[config.mk]
export PLATFORM = asap7
export DESIGN_NAME = input_debouncer
export DESIGN_NICKNAME = d
export VERILOG_FILES = /design/src/rtl/input_debouncer.sv
export SDC_FILE = /design/constraint.sdc
export NUM_CORES = 1
export LEC_CHECK = 0
export ABC_CLOCK_PERIOD_IN_PS = 265
export BUFFER_PORTS_ARGS = -buffer_cell BUFx2_ASAP7_75t_R
export CAP_MARGIN = 20
export CORE_MARGIN = 1.2
export CORE_UTILIZATION = 60
export CORNER = BC
export DETAILED_ROUTE_END_ITERATION = 16
export PLACE_DENSITY_LB_ADDON = 0.15
export SETUP_SLACK_MARGIN = 40.0
export SLEW_MARGIN = 40
export SYNTH_ARGS = -nofsm -noshare
export SYNTH_HDL_FRONTEND = slang
export SYNTH_SLANG_ARGS = --single-unit
export TNS_END_PERCENT = 20
[constraint.sdc]
# times in ps, capacitances in fF
create_clock -name clk -period 265 [get_ports clk]
set_clock_uncertainty 10 [all_clocks]
set_input_delay 39.75 -clock clk [delete_from_list [all_inputs] [get_ports clk]]
set_output_delay 39.75 -clock clk [all_outputs]
set_load 5 [all_outputs]
[src/rtl/input_debouncer.sv]
// Multi-channel push-button/switch debouncer: 2-FF synchronizer, shared sample-tick
// prescaler and a per-channel qualification FSM with registered level and edge outputs.
//
// state     | meaning
// ----------+---------------------------------------------------------------
// STABLE_LO | accepted level is 0, synchronized input agrees
// WAIT_HI   | input went high, counting ticks before accepting the 1
// STABLE_HI | accepted level is 1, synchronized input agrees
// WAIT_LO   | input went low, counting ticks before accepting the 0
module input_debouncer #(
   parameter int NCH          = 2,
   parameter int TICK_DIV     = 100000,
   parameter int STABLE_TICKS = 10
) (
   input  logic           clk,
   input  logic           rst,
   input  logic [NCH-1:0] btn_in,
   output logic [NCH-1:0] btn_db,
   output logic [NCH-1:0] btn_rise,
   output logic [NCH-1:0] btn_fall,
   output logic           tick
);

   localparam int PW = (TICK_DIV > 1) ? $clog2(TICK_DIV) : 1;
   localparam int CW = $clog2(STABLE_TICKS) + 1;
   localparam logic [PW-1:0] PRESC_LAST = PW'(TICK_DIV - 1);
   localparam logic [CW-1:0] CNT_LAST   = CW'(STABLE_TICKS - 1);

   typedef enum logic [1:0] {
      STABLE_LO = 2'd0,
      WAIT_HI   = 2'd1,
      STABLE_HI = 2'd2,
      WAIT_LO   = 2'd3
   } state_e;

   logic [NCH-1:0] sync1_q, sync2_q;
   logic [PW-1:0]  presc_q, presc_d;
   logic           tick_w;
   state_e         state_q [NCH];
   state_e         state_d [NCH];
   logic [CW-1:0]  cnt_q [NCH];
   logic [CW-1:0]  cnt_d [NCH];
   logic [NCH-1:0] db_q, db_d;
   logic [NCH-1:0] rise_q, rise_d;
   logic [NCH-1:0] fall_q, fall_d;

   assign tick_w  = (presc_q == PRESC_LAST);
   assign presc_d = tick_w ? '0 : presc_q + 1'b1;

   always_ff @(posedge clk) begin
      if (rst) begin
         sync1_q <= '0;
         sync2_q <= '0;
         presc_q <= '0;
         db_q    <= '0;
         rise_q  <= '0;
         fall_q  <= '0;
         for (int i = 0; i < NCH; i++) begin
            state_q[i] <= STABLE_LO;
            cnt_q[i]   <= '0;
         end
      end else begin
         sync1_q <= btn_in;
         sync2_q <= sync1_q;
         presc_q <= presc_d;
         db_q    <= db_d;
         rise_q  <= rise_d;
         fall_q  <= fall_d;
         for (int i = 0; i < NCH; i++) begin
            state_q[i] <= state_d[i];
            cnt_q[i]   <= cnt_d[i];
         end
      end
   end

   // A reversion to the accepted level wins over a tick arriving on the same clock.
   always_comb begin
      db_d   = db_q;
      rise_d = '0;
      fall_d = '0;
      for (int i = 0; i < NCH; i++) begin
         state_d[i] = state_q[i];
         cnt_d[i]   = cnt_q[i];
         case (state_q[i])
            STABLE_LO: begin
               if (sync2_q[i]) begin
                  state_d[i] = WAIT_HI;
                  cnt_d[i]   = '0;
               end
            end
            WAIT_HI: begin
               if (!sync2_q[i]) begin
                  state_d[i] = STABLE_LO;
                  cnt_d[i]   = '0;
               end else if (tick_w) begin
                  if (cnt_q[i] == CNT_LAST) begin
                     state_d[i] = STABLE_HI;
                     cnt_d[i]   = '0;
                     db_d[i]    = 1'b1;
                     rise_d[i]  = 1'b1;
                  end else begin
                     cnt_d[i] = cnt_q[i] + 1'b1;
                  end
               end
            end
            STABLE_HI: begin
               if (!sync2_q[i]) begin
                  state_d[i] = WAIT_LO;
                  cnt_d[i]   = '0;
               end
            end
            WAIT_LO: begin
               if (sync2_q[i]) begin
                  state_d[i] = STABLE_HI;
                  cnt_d[i]   = '0;
               end else if (tick_w) begin
                  if (cnt_q[i] == CNT_LAST) begin
                     state_d[i] = STABLE_LO;
                     cnt_d[i]   = '0;
                     db_d[i]    = 1'b0;
                     fall_d[i]  = 1'b1;
                  end else begin
                     cnt_d[i] = cnt_q[i] + 1'b1;
                  end
               end
            end
            default: begin
               state_d[i] = STABLE_LO;
               cnt_d[i]   = '0;
            end
         endcase
      end
   end

   assign btn_db   = db_q;
   assign btn_rise = rise_q;
   assign btn_fall = fall_q;
   assign tick     = tick_w;

endmodule

==> summary.md, run 1 <==
| Metric | Value |
|---|---|
| Antenna viol nets, final | 0 |
| FILL cells | 251 |
| Endpoints failing hold | 0 |
| R2R setup slack | 22 ps |
| Dpl cells | 292 |
| Worst-margin pin slew | 61.8 ps |
| WP depth | 7 |
| GRT Overall Usage | 7.20% |
| Fraction of layout cells with a size suffix above 1 | 33.6% |
| Buffer and inverter count on the worst path | 1 |
| Total CTS buffers | 5 |
| GR peak layer | M2 |
| Crit Path Class | register to register |
| Pre-antenna DRT Iters | 4 |
| Max incr delay on CP | 45 ps |
| Ordered list of cells on the worst path | OR5x2, BUFx3, OR5x1, OR3x2, OR4x1, XNOR2x1, OA211x2 |
| Vias | 2075 |
| F_max | 4120 MHz |
| Dpl hpwl | 327 µm |
| # DRC | 0 |
| Critical Path RT | 295 ps |
| Register area share after synthesis | 41.7% |
| Clock power frac | 39.4% |
| Syn_area_per_cell | 0.124 µm² |
| Comb pwr share | 5.4% |
| Setup TNS | 0 ps |
| CTS root buffer | BUFx2 |
| Vias in the first global route | 1951 |
| # IOs | 11 |
| # rows | 25 |
| Bufs on Longest Clock Path | 2 |
| Most frequent cells in the layout | 40 x DFFHQNx1, 36 x INVx1, 28 x BUFx3, 19 x AND3x1, 18 x OR3x1 |
| Slew Viols, Final | 0 |
| Reg2reg path depth | 7 |
| Sw Pwr | 95.6 µW |
| Core Box Area | 46.3 µm² |
| Fin crit share | 91.5% |
| Ys Warns | 1 |
| Headroom to the max-slew limit | 80.7% |
| Synth Instances | 231 |
| Setup crit start | presc_q[0] |
| Internal | 333 µW |
| CP Data Arrival Time | 273 ps |
| M4 GRT Util | 2.24% |
| RePlAce Congestion | 0.533 |
| Die Footprint | 86.8 µm² |
| CP endpoint kind | register |
| WL final | 484 µm |
| Initial core utilization | 62.0% |
| RSZ-0062 raised after global routing | yes |
| Crit path time final | 243 ps |
| Reg2Reg Launch Point | presc_q[0] |
| Syn Std Cell Area | 28.7 µm² |
| Clk sink count | 41 |
| Clock Latency Late Sink | 40 ps |
| Die X | 9.32 µm |
| Seq cells post-synth | 41 |
| GRT M3 Usage | 14.9% |
| First-pass GRT wire length | 820 µm |
| Clock-pin slew of the registers on the worst-case setup and hold paths | 29 ps |
| Die Y | 9.32 µm |
| LEAKAGE | 23.6 nW |
| Final core utilization | 74.0% |
| Worst hold-check path type | primary input to register |
| Family with the most delay on the worst path | simple AND/OR/NAND/NOR gates |
| Area grow syn2layout | 19.3% |
| Syn Nets | 235 |
| Pin count of the biggest net entering global routing | 14 |
| GR Overflow Total | 0 |
| Setup crit start kind | register |
| Power per Cell Area | 12500 nW/µm² |
| Max_cap viols | 0 |
| Critical-path top delay cell | OR5x2 |
| RR Endpoint | cnt_q[0][2] |
| Sw Share | 22.3% |
| Htree depth | 2 |
| Cell variety after synth | 24 |
| Worst IR Drop VDD | 4.07 mV |
| CTS tree | built |
| M2 Resource Use GR | 15.3% |
| Layout Nets | 277 |
| Vias per cell | 6.40 |
| Routed len/inst | 1.49 µm |
| Status | finished clean |
| Initial DRC Count | 53 |
| Ant diodes | 0 |
| Commonest non-fill, non-tap cell in the layout | DFFHQNx1 |
| Final hold slack | 9.79 ps |
| Worst Setup EP | cnt_q[0][2] |
| IO Port Bufs | 10 |
| # setup viols final | 0 |
| Worst Path Max Fanout | 6 |
| Flop pwr share | 55.2% |
| Non-Filler Instances | 324 |
==> cell type report <==
type                            instances  area [µm²]  area share (%)
Clock inverter                          1      0.0729           0.213
Tap cell                               50        1.46            4.26
Multi-Input combinational cell        147        14.7            43.1
Clock buffer                            7       0.919            2.68
Sequential cell                        41        12.0            35.0
Timing Repair Buffer                   40        3.37            9.84
Inverter                               38        1.71            4.98
==> repair_timing <==
item,in CTS,in global routing
hold buffers,2,0
hold endpoints to repair,2,0
setup endpoints to repair,16,17
setup buffers,20,2
pin swaps,11,3
resized for setup,8,0
==> worst min-delay path by stage <==
stage / from / endpoint / slack, ps / cells past startpoint
after floorplan: sync1_q[0] / sync2_q[0] / 23 / 1
after global placement: sync1_q[0] / sync2_q[0] / 23 / 1
after detailed placement: sync1_q[0] / sync2_q[0] / 24 / 1
after CTS: rst / cnt_q[0][4] / 8 / 2
after global routing: rst / sync2_q[0] / 8 / 2
final: rst / cnt_q[0][4] / 10 / 2
==> logic make-up after synthesis <==
group	Yosys count	synth area share, %
AO/OA/AOI/OAI	28	10.6
buffers and inverters	43	7.06
AND/OR/NAND/NOR	109	35.0
XOR/XNOR	10	5.69
flip-flops	41	41.7
==> metal layers <==
layer | vias up | routed length [µm] | part of all wire (%)
M1 | 868 | - | -
M2 | 1096 | 186 | 38
M3 | 97 | 249 | 51
M4 | 14 | 34 | 7.0
M5 | 0 | 13 | 2.7
M6 | 0 | 0 | 0
M7 | - | 0 | 0
==> state kept, by name, indices dropped and copies added (netlist names) <==
register	cells
btn_rise	2
btn_db	2
sync2_q	2
cnt_q	10
sync1_q	2
state_q	4
presc_q	17
btn_fall	2
==> Yosys cell counts, drive strengths merged <==
cell / instances / area share (%)
AND2: 10 / 3.0
AND3: 19 / 5.8
AND4: 5 / 1.8
AND5: 3 / 1.2
AO21: 8 / 2.4
AO221: 1 / 0.51
AOI21: 2 / 0.81
AOI211: 1 / 0.61
BUF: 5 / 1.3
DFFHQN: 41 / 42
INV: 38 / 5.8
NAND2: 16 / 4.9
NOR2: 10 / 3.0
OA21: 6 / 2.1
OA211: 6 / 2.4
OAI21: 4 / 1.6
OR2: 8 / 2.4
OR3: 19 / 5.8
OR4: 15 / 5.3
OR5: 4 / 1.6
XNOR2: 8 / 4.6
XOR2: 2 / 1.1
==> metrics by stage <==
step | instance area, µm² | power [mW] | worst slack (ps)
6_report | 34.2 | 0.429 | 22.5
5_1_grt | 34.2 | 0.437 | 18.1
4_1_cts | 34.1 | 0.427 | 22.0
3_5_place_dp | 31.0 | 0.266 | 14.2
3_3_place_gp | 31.0 | 0.266 | 16.6
2_1_floorplan | 28.7 | 0.262 | 26.9
==> power by group through the flow <==
stage               Combinational, mW  Clock [mW]  Sequential (mW)
global route                   0.0241       0.176            0.237
global placement               0.0200           0            0.246
CTS                            0.0215       0.169            0.237
finish                         0.0231       0.169            0.237
floorplan                      0.0156           0            0.247
detailed placement             0.0201           0            0.246
Power figures use the tool's default switching activity.
==> run 2, diff against run 1 <==
- ABC_CLOCK_PERIOD_IN_PS: 265 -> 239
- MAX_ROUTING_LAYER: not set -> M5
- clock period: 265 -> 239 ps (I/O delays scaled with it)
==> summary.md, run 2 (synthesis gave the netlist of run 1 again) <==
| Metric | Value |
|---|---|
| Cell area after layout | 33.8 µm² |
| Setup crit start kind | register |
| Setup TNS | -0.319 ps |
| Headroom to the max-slew limit | 77.3% |
| Slew Viols, Final | 0 |
| Dpl cells | 304 |
| Bufs on Longest Clock Path | 2 |
| Worst Path Max Fanout | 6 |
| Register name with the most flops | presc_q |
| # setup viols final | 1 |
| Htree depth | 2 |
| # IOs | 11 |
| Area grow syn2layout | 17.8% |
| Antenna viol nets, final | 0 |
| Failing checks | negative setup slack |
| Most frequent cells in the layout | 41 x DFFHQNx1, 34 x INVx1, 22 x BUFx3, 19 x AND3x1 |
| Max reg flops | 17 |
| Max_cap viols | 0 |
| Vias in the first global route | 1910 |
| # rows | 25 |
| Status | finished, violations left |
| LEAKAGE | 23.0 nW |
| Register area | 12.0 µm² |
| Initial core utilization | 62.0% |
| Final setup margin | -0.319 ps |
| IO Port Bufs | 10 |
| Vias per cell | 6.43 |
| Dpl hpwl | 350 µm |
| CTS root buffer | BUFx2 |
| WL final | 470 µm |
| Critical Path RT | 268 ps |
| Total CTS buffers | 5 |
| Routed len/inst | 1.47 µm |
| Endpoints failing hold | 0 |
| Core Box Area | 46.3 µm² |
| # DRC | 0 |
| Layout Nets | 274 |
| Crit Path Class | register to register |
| Power per Cell Area | 12200 nW/µm² |
| GR Overflow Total | 0 |
| CP Data Arrival Time | 269 ps |
| Largest regs | presc_q: 17 flops, cnt_q: 10 flops, state_q: 4 flops |
| Worst-margin pin slew | 72.8 ps |
| Non-Filler Instances | 320 |
| Pin count of the biggest net entering global routing | 16 |
| CTS tree | built |
| First-pass GRT wire length | 784 µm |
| Die X | 9.32 µm |
| Ant diodes | 0 |
| CP endpoint kind | register |
| Clock Latency Late Sink | 39 ps |
| Pre-antenna DRT Iters | 3 |
| Worst hold-check path type | primary input to register |
| Die Y | 9.32 µm |
| Fraction of layout cells with a size suffix above 1 | 33.3% |
| Vias | 2058 |
| R2R setup slack | -0.3 ps |
| Post-Place Cell Area | 32.2 µm² |
| Worst IR Drop VDD | 2.61 mV |
| RSZ-0062 raised after global routing | yes |
| Crit path time final | 239 ps |
| Clock-pin slew of the registers on the worst-case setup and hold paths | 26 ps |
| Multi-input gate area | 14.8 µm² |
| RePlAce Congestion | 0.565 |
| Die Footprint | 86.8 µm² |
| FILL cells | 244 |
| GRT Overall Usage | 8.87% |
| Clk sink count | 41 |
| Initial DRC Count | 50 |
| Commonest non-fill, non-tap cell in the layout | DFFHQNx1 |
| Fin crit share | 100% |
| F_max | 4180 MHz |
## run 2: changes by cell type in the layout (fill, tap and decap cells not counted), sizes merged
cell  delta
BUF      -3
INV      -1
## run 2: stage by stage
step	hold slack (ps)	power, mW	worst slack, ps	utilization [%]
finish	7.62	0.413	-0.319	73.0
global route	6.18	0.420	-5.42	73.0
CTS	7.47	0.410	-4.68	72.1
detailed placement	23.4	0.296	3.88	69.6
global placement	23.0	0.296	7.54	69.6
floorplan	22.8	0.291	0.927	-
## run 2: worst paths after layout
path,startpoint,endpoint,depth (start not counted)
max,presc_q[0],cnt_q[0][2],7
min,btn_in[1],sync1_q[1],3
max reg2reg,presc_q[0],cnt_q[0][2],7
min reg2reg,sync1_q[0],sync2_q[0],1
## run 2: what timing repair did
| item | CTS | global route |
|---|---|---|
| hold endpoints to repair | 2 | 0 |
| pin swaps | 24 | 22 |
| gates resized for setup | 7 | 3 |
| endpoints found under the setup margin | 24 | 31 |
| hold buffers | 2 | 0 |
| setup buffers | 3 | 4 |
## run 2: report_power, final
group          switching [mW]  leakage, nW  internal [mW]  total [mW]
Sequential            0.00213         6.74          0.260       0.262
Combinational          0.0127         15.9         0.0124      0.0251
Clock                  0.0822        0.348         0.0438       0.126
## run 2: area by class of cell
class                   count  share of cell area, %
flip-flops and latches     41                   35.4
multi-input cells         147                   43.8
inverters                  38                   5.13
well taps                  50                   4.31
repair buffers             37                   9.79
clock buffers               7                   1.64
## run 2: worst max-delay path, stage by stage (launching register included)
cell and delay, ps:
DFFHQNx1 41, OR5x1 41, BUFx3 17, OR5x1 25
OR3x2 31, OR4x1 32, XNOR2x1 16, OA211x2 25
## run 2: routing by layer
| metal | global-route usage (%) | vias to the layer above | wire [µm] |
|---|---|---|---|
| M1 | - | 859 | - |
| M2 | 15.0 | 1101 | 196 |
| M3 | 13.7 | 83 | 232 |
| M4 | 2.52 | 15 | 30 |
| M5 | 1.94 | 0 | 10 |
| M6 | - | 0 | 0 |
| M7 | - | - | 0 |
